===== src/rtl/regfile_wb_arbiter.sv =====
// Writeback arbiter for the 32x32 register bank: ALU vs LSU on one write port,
// with a per-register pending scoreboard for decode hazard checks.
module regfile_wb_arbiter #(
    parameter int MAX_WAIT = 4,
    parameter int XLEN     = 32
) (
    input  logic            clock,
    input  logic            reset,
    input  logic            alu_valid,
    output logic            alu_ready,
    input  logic [4:0]      alu_rd,
    input  logic [XLEN-1:0] alu_data,
    input  logic            lsu_valid,
    output logic            lsu_ready,
    input  logic [4:0]      lsu_rd,
    input  logic [XLEN-1:0] lsu_data,
    input  logic            issue_valid,
    input  logic [4:0]      issue_rd,
    input  logic [4:0]      rs1,
    input  logic [4:0]      rs2,
    output logic            rs1_busy,
    output logic            rs2_busy,
    output logic            rf_we,
    output logic [4:0]      rf_sel_in,
    output logic [XLEN-1:0] rf_data_in
);

    localparam logic [0:0] PRIO_LSU = 1'b0;
    localparam logic [0:0] PRIO_ALU = 1'b1;
    localparam logic [3:0] WAIT_MAX = 4'(MAX_WAIT);

    logic [0:0]  state;
    logic [0:0]  state_nxt;
    logic [3:0]  wait_cnt;
    logic [3:0]  wait_nxt;
    logic [31:0] pending;
    logic [31:0] pending_nxt;
    logic        alu_fire;
    logic        lsu_fire;
    logic        alu_stall;

    // Readies depend only on valids and priority, never on rd/data.
    always_comb begin
        alu_ready = 1'b1;
        lsu_ready = 1'b1;
        if (state == PRIO_LSU) begin
            alu_ready = !lsu_valid;
        end else begin
            lsu_ready = !alu_valid;
        end
    end

    assign alu_fire  = alu_valid && alu_ready;
    assign lsu_fire  = lsu_valid && lsu_ready;
    assign alu_stall = alu_valid && !alu_ready;

    always_comb begin
        wait_nxt = 4'd0;
        if (alu_stall) begin
            if (wait_cnt == WAIT_MAX) begin
                wait_nxt = wait_cnt;
            end else begin
                wait_nxt = wait_cnt + 4'd1;
            end
        end
    end

    // Flip to ALU priority on the edge that completes MAX_WAIT stalled cycles,
    // so the ALU is served in the very next cycle.
    always_comb begin
        state_nxt = state;
        case (state)
            PRIO_LSU: begin
                if (wait_nxt == WAIT_MAX) begin
                    state_nxt = PRIO_ALU;
                end
            end
            PRIO_ALU: begin
                if (alu_fire || !alu_valid) begin
                    state_nxt = PRIO_LSU;
                end
            end
        endcase
    end

    always_ff @(posedge clock or posedge reset) begin
        if (reset) begin
            state    <= PRIO_LSU;
            wait_cnt <= 4'd0;
        end else begin
            state    <= state_nxt;
            wait_cnt <= wait_nxt;
        end
    end

    // Writes to x0 are accepted but never reach the bank.
    always_ff @(posedge clock or posedge reset) begin
        if (reset) begin
            rf_we      <= 1'b0;
            rf_sel_in  <= 5'd0;
            rf_data_in <= '0;
        end else begin
            rf_we <= 1'b0;
            if (alu_fire) begin
                if (alu_rd != 5'd0) begin
                    rf_we      <= 1'b1;
                    rf_sel_in  <= alu_rd;
                    rf_data_in <= alu_data;
                end
            end else if (lsu_fire) begin
                if (lsu_rd != 5'd0) begin
                    rf_we      <= 1'b1;
                    rf_sel_in  <= lsu_rd;
                    rf_data_in <= lsu_data;
                end
            end
        end
    end

    // A new issue to the register being committed keeps it pending.
    always_comb begin
        pending_nxt = pending;
        if (rf_we) begin
            pending_nxt[rf_sel_in] = 1'b0;
        end
        if (issue_valid && issue_rd != 5'd0) begin
            pending_nxt[issue_rd] = 1'b1;
        end
        pending_nxt[0] = 1'b0;
    end

    always_ff @(posedge clock or posedge reset) begin
        if (reset) begin
            pending <= 32'd0;
        end else begin
            pending <= pending_nxt;
        end
    end

    assign rs1_busy = pending[rs1];
    assign rs2_busy = pending[rs2];

endmodule


===== config.mk =====
export PLATFORM = asap7
export DESIGN_NAME = regfile_wb_arbiter
export DESIGN_NICKNAME = d
export VERILOG_FILES = /design/src/rtl/regfile_wb_arbiter.sv
export SDC_FILE = /design/constraint.sdc
export NUM_CORES = 1
export LEC_CHECK = 0
export BUFFER_PORTS_ARGS = -buffer_cell BUFx2_ASAP7_75t_R
export CORE_MARGIN = 2.5
export CORE_UTILIZATION = 30
export CORNER = TC
export CTS_CLUSTER_SIZE = 24
export DETAILED_ROUTE_END_ITERATION = 8
export GPL_ROUTABILITY_DRIVEN = 0
export GPL_TIMING_DRIVEN = 0
export PLACE_DENSITY = 0.54
export SETUP_SLACK_MARGIN = 10.0
export SYNTH_ARGS = -nofsm -noshare
export SYNTH_HDL_FRONTEND = slang
export SYNTH_SLANG_ARGS = --single-unit

===== constraint.sdc =====
# times in ps, capacitances in fF
create_clock -name clock -period 387 [get_ports clock]
set_input_delay 77.4 -clock clock [delete_from_list [all_inputs] [get_ports clock]]
set_output_delay 77.4 -clock clock [all_outputs]
set_load 1 [all_outputs]

==> results of run 1 <==
==> power breakdown <==
group / internal (W) / leakage [nW] / switching, W / total, W
logic: 0.000155 / 42.6 / 0.000137 / 0.000293
registers: 0.000277 / 12.9 / 0.0000562 / 0.000333
clock network: 0.0000678 / 2.00 / 0.0000797 / 0.000147
total: 0.000500 / 57.5 / 0.000273 / 0.000773
==> logic make-up after synthesis <==
| group | count (synthesis) |
|---|---|
| other | 1 |
| flip-flops | 74 |
| buffers and inverters | 110 |
| AO/OA/AOI/OAI | 178 |
| XOR/XNOR | 2 |
| AND/OR/NAND/NOR | 170 |
==> cells in the final DEF (no fill, tap or decap) <==
cell type and instances:
BUFx2 157, AO21x1 95, DFFASRHQNx1 74, TIEHIx1 74, INVx1 72, AND3x1 59
NOR2x1 46, NAND2x1 29, OA211x2 22, AO21x2 21, OAI21x1 17, AOI21x1 12
OR3x1 12, AND2x2 12, BUFx3 10, BUFx4 9, BUFx6f 6, OR5x1 5
AND4x1 4, OA21x2 4, INVx3 4, OAI22x1 3, OR4x1 3, AO32x1 3
BUFx16f 2, XOR2x2 1, XNOR2x2 1, BUFx12f 1, AO221x1 1, INVx2 1
BUFx8 1, BUFx10 1
==> stage by stage <==
stage | util (%) | power [W]
after floorplan | - | 0.000547
after global placement | 38.4 | 0.000620
after detailed placement | 38.7 | 0.000624
after CTS | 39.7 | 0.000779
after global routing | 39.7 | 0.000805
final | 39.7 | 0.000773
==> path summary, 6_finish.rpt <==
path	from	end	slack [ps]	cells past startpoint
worst max-delay path	pending[10]	rs2_busy	10	6
worst min register to register	wait_cnt[3]	state	61	1
worst max register to register	state	rf_data_in[7]	123	6
max in group asynchronous	reset	rf_we	249	4
min in group clock	lsu_data[12]	rf_data_in[12]	50	3
worst min-delay path	reset	pending[15]	30	2
==> per-layer routing <==
layer / vias up / share of wire [%]
M3: 312 / 44
M1: 2178 / -
M4: 69 / 17
M7: - / 0
M2: 2949 / 34
M6: 0 / 0
M5: 0 / 4.1
==> timing repair <==
| item | in CTS | in global routing |
|---|---|---|
| setup endpoints to repair | 2 | 2 |
| pin swaps | 5 | 0 |
| gates cloned | 0 | 0 |
| setup buffers | 4 | 0 |
| gates resized for setup | 1 | 0 |
==> critical path, stage by stage, from the launching register on <==
cell         delay (ps)
DFFASRHQNx1          74
NAND2x1              12
OA211x2              35
OR3x1                28
OA211x2              35
OA211x2              32
BUFx3                19
==> sequential cells by signal, indices dropped and copies added, names as in the netlist <==
register,cells
wait_cnt,4
rf_sel_in,5
pending,31
rf_data_in,32
rf_we,1
state,1
==> final cells by class <==
cell class / instances / area (sq um)
multi-input cells: 350 / 33.2
clock buffers: 12 / 1.37
plain buffers: 37 / 3.40
well taps: 108 / 3.15
tie cells: 74 / 3.24
clock inverters: 4 / 0.292
flip-flops and latches: 74 / 28.1
fillers: 1168 / 132
inverters: 73 / 3.21
repair buffers: 138 / 10.6
==> results.json, run 1 <==
{
  "holdWs_ps": 30.2,
  "synth_comb_area_leader": "compound AO/OA/AOI/OAI gates",
  "drc": 0,
  "drt_first_pass_iters": 4,
  "routed_via_density": 6.33,
  "maxCapViolCount": 0,
  "synth_flop_cell": "DFFASRHQNx1",
  "cts_tree": "built",
  "cts_max_level": 3,
  "final.period_utilization_pct": 97.3,
  "ys_top_cells_by_area": "DFFASRHQNx1 (41%), AO21x1 (12%), AND3x1 (7.6%), NOR2x1 (5.9%), INVx1 (4.7%)",
  "netlist.area_leader.share_pct": 41.3,
  "grt_pass1_wl_um": 2910,
  "synth.top_cells.by_count": "AO21x1 (95), DFFASRHQNx1 (74), INVx1 (73)",
  "crit_path_start_kind": "flop",
  "antennaDiodeCount": 0,
  "wl_m2_um": 661,
  "start_util_pct": 31.1,
  "fp.dieH_um": 20.0,
  "routed_wire_length_per_instance_um": 2.22,
  "finalNetCount": 851,
  "timing.fmax_mhz": 2660,
  "seq_area_frac_synth_pct": 41.3,
  "grt_usage_pct": 5.68,
  "synth_compound_area_share_pct": 26.1,
  "die_w_um": 20.0,
  "cp-end-kind": "output pin",
  "drt_wl_total_um": 1940,
  "hold_buffers": 0,
  "overflow": 0,
  "finalClockSkew_ps": 3.50,
  "p_per_area_nw_per_um2": 8940,
  "vias": 5508,
  "io_pins": 136,
  "synth_area_sq_um": 67.9,
  "crit_required_ps": 310,
  "synth_seq_cells": 74,
  "ys_async_sr_fraction_pct": 100,
  "clk_pin_slew_ps": 24,
  "io_buffers": 132,
  "worst-setup-path-type": "reg2out",
  "grt_busiest_layer": "M2",
  "clockBufferDepth": 2,
  "final.setup.worst_slack_ps": 10.4,
  "synth_fa_ha_area_share_pct": 0,
  "yosys.area_share.simple_pct": 22.3,
  "cts_root_buf": "BUFx4",
  "ant_nets": 0,
  "m4WireLength_um": 336,
  "period_needed_ps": 377,
  "dp.cells": 850,
  "grt_max_degree": 31,
  "final_cells": 870,
  "route.m3.wl_um": 856,
  "postSynthCellCount": 535,
  "max_slew_margin_pct": 69.6,
  "hp-class": "in2async",
  "core_area_sq_um": 218,
  "ys_types": 26,
  "synthXorXnorAreaFrac_pct": 0.473,
  "cts.sinks": 74,
  "yosys.area.top_type": "DFFASRHQNx1",
  "num_rows": 54,
  "grt_util_m2_pct": 10.6,
  "finalHoldViolCount": 0,
  "grt_use_m3_pct": 10.5,
  "grt_pass1_vias": 5316,
  "yosysMostFrequentCell": "AO21x1",
  "ir_drop_mv": 2.30,
  "finalInstanceArea_sq_um": 86.5,
  "setup_viol": 0,
  "path_max_fanout": 3,
  "setup_tns_ps": 0,
  "status": "finished clean",
  "placed_cell_area_sq_um": 84.5,
  "avgSynthCellArea_sq_um": 0.127,
  "slew_violations": 0,
  "rsz0062_at_grt": "yes",
  "worstMarginPinSlew_ps": 97.4,
  "clk_latency_ps": 63,
  "die_area_sq_um": 402,
  "leakage_nw": 57.5,
  "drtIter0Drc": 128,
  "cts_buffers": 9,
  "dpl.hpwl_um": 1650,
  "detailedPlace.worstSlack_ps": 27.7,
  "ys_warn_count": 1,
  "area_growth_pct": 27.5,
  "grtUsagem4_pct": 5.01,
  "worstPathArrival_ps": 299,
  "drive_gt1_share_pct": 33.2
}
Note: power is estimated with default switching activity, not from simulation.
==> run 2, diff against run 1 <==
CORE_MARGIN = 1   (was 2.5)
CTS_BUF_LIST = BUFx8_ASAP7_75t_R   (was unset)
CTS_CLUSTER_DIAMETER = 5   (was unset)
==> run 2 against run 1 <==
  * Clock skew is essentially flat
  * Core utilization fell by 0.66 points
  * Combinational power shrank 2%
  * Clock power increased by 25%
  * Die area down 28%
  * Critical endpoint is now rs1_busy
==> results.json, run 2 (synthesis results as in run 1) <==
{
  "status": "finished clean",
  "drc": 0,
  "p_seq_share_pct": 41.6,
  "cts_max_level": 3,
  "slowest_stage": "DFFASRHQNx1",
  "finalNetCount": 849,
  "drt_wl_total_um": 1780,
  "cp-end-kind": "output pin",
  "clockBufferDepth": 2,
  "holdWs_ps": 44.1,
  "most-common-layout-cells": "BUFx2 (157), AO21x1 (95), DFFASRHQNx1 (74), TIEHIx1 (74), INVx1 (72)",
  "antennaDiodeCount": 0,
  "max_slew_margin_pct": 68.1,
  "grt_usage_pct": 7.53,
  "placed_cell_area_sq_um": 84.5,
  "drtIter0Drc": 93,
  "p_comb_share_pct": 35.6,
  "crit_chain": "BUFx3, NOR2x1, AO21x1, AO32x1, OR5x1, AND4x1, BUFx2",
  "hold_buffers": 0,
  "hp-class": "in2async",
  "reg_top3": "rf_data_in: 32 flops, pending: 31 flops, rf_sel_in: 5 flops",
  "maxCapViolCount": 0,
  "worst-setup-path-type": "reg2out",
  "routed_wire_length_per_instance_um": 2.04,
  "p_per_area_nw_per_um2": 9290,
  "grt_pass1_wl_um": 2750,
  "final.setup.worst_slack_ps": 17.2,
  "setup_viol": 0,
  "finalClockSkew_ps": 3.53,
  "setup_tns_ps": 0,
  "worstMarginPinSlew_ps": 102,
  "crit_path_start_kind": "flop",
  "layout_commonest_cell": "BUFx2",
  "detailedPlace.worstSlack_ps": 31.5,
  "crit_required_ps": 310,
  "vias": 5533,
  "power_switching_share_pct": 35.0,
  "start_util_pct": 30.4,
  "final.period_utilization_pct": 95.6,
  "routed_via_density": 6.36,
  "power_switching_w": 0.000283,
  "area_growth_pct": 28.1,
  "drt_first_pass_iters": 4,
  "fp.dieH_um": 17.0,
  "timing.fmax_mhz": 2700,
  "crit_start": "pending[20]",
  "leakage_nw": 58.2,
  "die_w_um": 17.0,
  "grt_pass1_vias": 5328,
  "power_w": 0.000808,
  "cts_tree": "built",
  "clkPwrFrac_pct": 22.8,
  "rsz0062_at_grt": "yes",
  "die_area_sq_um": 290,
  "power.internal_w": 0.000525,
  "largest_register": "rf_data_in",
  "cts.sinks": 74,
  "crit_family": "simple AND/OR/NAND/NOR gates",
  "finalInstanceArea_sq_um": 87.0,
  "path_buf_inv": 2,
  "fillers": 1172,
  "dpl.hpwl_um": 1450,
  "overflow": 0,
  "path_max_fanout": 2,
  "ant_nets": 0,
  "io_buffers": 132,
  "rr_startpoint": "state",
  "cts_buffers": 9,
  "num_rows": 55,
  "worstPathArrival_ps": 292,
  "io_pins": 136,
  "max_stage_delay_ps": 67,
  "clk_pin_slew_ps": 16,
  "grt_max_degree": 32,
  "drive_gt1_share_pct": 33.0,
  "cts_root_buf": "BUFx8",
  "clk_latency_ps": 54,
  "period_needed_ps": 370,
  "core_area_sq_um": 223,
  "finalHoldViolCount": 0,
  "ir_drop_mv": 2.55,
  "largest_register_ffs": 32,
  "slew_violations": 0
}
==> run 2: metal layers <==
layer  wire length [um]  share of wire (%)  vias up  global-route usage (%)
M2                  667                 38     2976                    16.2
M6                    0                  0        0                       0
M4                  229                 13       58                    4.40
M5                   54                3.0        0                    1.99
M3                  824                 46      325                    14.5
M1                    -                  -     2174                       -
M7                    0                  0        -                       0
==> run 2: power by group through the flow <==
stage                     Combinational, W  Sequential [W]  Clock, W
after CTS                         0.000289        0.000336  0.000186
after global routing              0.000304        0.000340  0.000194
after global placement            0.000277        0.000341         0
after floorplan                   0.000217        0.000330         0
final                             0.000288        0.000336  0.000184
after detailed placement          0.000282        0.000341         0
==> run 2: through the flow <==
stage | utilization, % | std cells
3_3_place_gp | 37.6 | 850
5_1_grt | 39.0 | 870
3_5_place_dp | 37.9 | 852
4_1_cts | 39.0 | 870
2_1_floorplan | - | 608
6_report | 39.0 | 870
==> run 2: worst register-to-register path: stages (launching register included) <==
cell and delay, ps:
DFFASRHQNx1 70, NAND2x1 33, BUFx2 39, BUFx2 39
AND3x1 29, AO21x1 17, AO21x2 21
==> run 2: final cells by class <==
type / instances / area [sq um] / share of cell area [%]
plain buffers: 37 / 3.40 / 3.91
clock inverters: 6 / 0.496 / 0.570
flip-flops and latches: 74 / 28.1 / 32.3
multi-input cells: 350 / 33.2 / 38.2
inverters: 73 / 3.21 / 3.69
tie cells: 74 / 3.24 / 3.72
well taps: 110 / 3.21 / 3.69
repair buffers: 136 / 10.4 / 12.0
clock buffers: 10 / 1.75 / 2.01
==> run 2: timing repair <==
action	4_1_cts	5_1_grt
gates resized for setup	0	0
setup buffers	2	0
pin swaps	0	1
setup endpoints to repair	1	1
==> run 2: final timing paths <==
check / end / slack [ps] / cells past startpoint
worst max-delay path: rs1_busy / 17 / 7
worst min-delay path: pending[13] / 44 / 2
worst max register to register: rf_data_in[5] / 123 / 6
worst min register to register: state / 60 / 1
max in group asynchronous: state / 237 / 4
min in group clock: state / 60 / 1
==> run 3, diff against run 2 <==
PLACE_DENSITY = 0.55   (was 0.54)
==> run 3 against run 2 <==
  * Via count grew 1.1%
  * Critical path type unchanged
  * Clock skew shrank 0.52 ps
  * Cell count is the same
  * Largest power group unchanged
==> results.json, run 3 (synthesis results as in run 1) <==
{
  "power_w": 0.000809,
  "antennaDiodeCount": 0,
  "rr_endpoint": "rf_data_in[4]",
  "core_area_sq_um": 223,
  "critPathCapture": "rs1_busy",
  "status": "finished clean",
  "reg2regPathDepth": 6,
  "most-common-layout-cells": "BUFx2 (156), AO21x1 (95), DFFASRHQNx1 (74), TIEHIx1 (74), INVx1 (73)",
  "slowest_stage": "DFFASRHQNx1",
  "ant_nets": 0,
  "ir_drop_mv": 2.46,
  "timing.fmax_mhz": 2710,
  "p_per_area_nw_per_um2": 9270,
  "worst-setup-path-type": "reg2out",
  "setup_viol": 0,
  "crit_required_ps": 310,
  "cts_buffers": 9,
  "cts_tree": "built",
  "num_rows": 55,
  "power.internal_w": 0.000538,
  "finalHoldViolCount": 0,
  "area_growth_pct": 28.6,
  "cp-end-kind": "output pin",
  "max_slew_margin_pct": 78.8,
  "crit_chain": "BUFx3, NOR2x1, AO21x1, AO32x1, OR5x1, AND4x1, BUFx2",
  "vias": 5592,
  "drtIter0Drc": 107,
  "clk_pin_slew_ps": 16,
  "finalNetCount": 850,
  "worstMarginPinSlew_ps": 67.7,
  "cts_root_buf": "BUFx8",
  "slew_violations": 0,
  "io_pins": 136,
  "crit_path_start_kind": "flop",
  "max_stage_delay_ps": 68,
  "dpl.hpwl_um": 1430,
  "reg_top3": "rf_data_in: 32 flops, pending: 31 flops, rf_sel_in: 5 flops",
  "grt_pass1_wl_um": 2680,
  "drc": 0,
  "drt_first_pass_iters": 3,
  "fp.dieH_um": 17.0,
  "die_area_sq_um": 290,
  "cts.sinks": 74,
  "rsz0062_at_grt": "no",
  "routed_via_density": 6.43,
  "path_max_fanout": 3,
  "clk_latency_ps": 53,
  "period_needed_ps": 369,
  "maxCapViolCount": 0,
  "routed_wire_length_per_instance_um": 1.99,
  "largest_register": "rf_data_in",
  "cts_max_level": 3,
  "power_switching_w": 0.000271,
  "setup_tns_ps": 0,
  "leakage_nw": 58.7,
  "drive_gt1_share_pct": 32.9,
  "p_seq_share_pct": 41.6,
  "grt_usage_pct": 7.28,
  "grt_max_degree": 27,
  "crit_family": "simple AND/OR/NAND/NOR gates",
  "hp-class": "in2async",
  "crit_start": "pending[20]",
  "layout_commonest_cell": "BUFx2",
  "power_switching_share_pct": 33.5,
  "clkPwrFrac_pct": 22.9,
  "final.period_utilization_pct": 95.4,
  "largest_register_ffs": 32,
  "drt_wl_total_um": 1740,
  "grt_pass1_vias": 5332,
  "overflow": 0,
  "die_w_um": 17.0,
  "p_comb_share_pct": 35.5,
  "r2r_slack_ps": 123,
  "path_buf_inv": 2,
  "worstPathArrival_ps": 292,
  "io_buffers": 132,
  "finalClockSkew_ps": 3.02,
  "start_util_pct": 30.4,
  "clockBufferDepth": 2,
  "rr_startpoint": "state",
  "worst-path-stages": 7
}
-- run 3: changes by cell type in the layout (fill, tap and decap cells not counted), sizes merged --
| cell | previous run | this run |
|---|---|---|
| INV | 79 | 76 |
| BUF | 183 | 186 |
-- run 3: how the worst min path moves through the flow --
stage           startpoint           to  slack [ps]  depth (start not counted)
6_report             reset  pending[27]          25                          2
5_1_grt              reset  pending[25]          24                          2
4_1_cts              reset  pending[25]          25                          2
3_5_place_dp   wait_cnt[3]        state          63                          1
3_3_place_gp   wait_cnt[3]        state          62                          1
2_1_floorplan   pending[2]   pending[2]          58                          1
-- run 3: power groups by stage --
| stage | clock network (W) | registers, W | logic (W) |
|---|---|---|---|
| after floorplan | 0 | 0.000330 | 0.000217 |
| after global placement | 0 | 0.000341 | 0.000277 |
| after detailed placement | 0 | 0.000342 | 0.000282 |
| after CTS | 0.000188 | 0.000337 | 0.000283 |
| after global routing | 0.000196 | 0.000341 | 0.000302 |
| final | 0.000186 | 0.000337 | 0.000287 |
-- run 3: what timing repair did --
item,4_1_cts,5_1_grt
gates resized for setup,0,1
hold buffers,0,0
endpoints found under the setup margin,0,1
setup buffers,0,2
-- run 3: layout make-up --
class / count / area [sq um]
multi-input combinational: 350 / 33.2
timing repair buffer: 137 / 10.7
fill: 1156 / 136
inverter: 73 / 3.21
tie: 74 / 3.24
sequential: 74 / 28.1
clock buffer: 12 / 2.10
buffer: 37 / 3.40
clock inverter: 3 / 0.175
tap: 110 / 3.21
-- run 3: worst register-to-register path, stage by stage (launching register included) --
cell and delay, ps:
DFFASRHQNx1 70, NAND2x1 33, BUFx2 38, BUFx2 39
AND3x1 30, AO21x1 17, AO21x2 20
-- run 3: metrics by stage --
| stage | cell area [sq um] | hold WS (ps) | setup WS (ps) | util [%] | instances |
|---|---|---|---|---|---|
| final | 87.3 | 25.3 | 18.0 | 39.1 | 870 |
| after global routing | 87.3 | 24.0 | 11.8 | 39.1 | 870 |
| after CTS | 87.1 | 25.1 | 11.7 | 39.1 | 868 |
| after detailed placement | 84.8 | 63.1 | 32.7 | 38.0 | 853 |
| after global placement | 83.9 | 62.2 | 29.7 | 37.6 | 850 |
| after floorplan | 71.1 | 58.3 | 64.6 | - | 608 |
-- run 3: layer usage --
layer	track usage, %	wire length [um]	vias to the layer above
M7	0	0	-
M6	0	0	0
M5	1.79	53	0
M4	4.23	219	52
M3	13.6	788	337
M2	16.3	674	3028
M1	-	-	2175
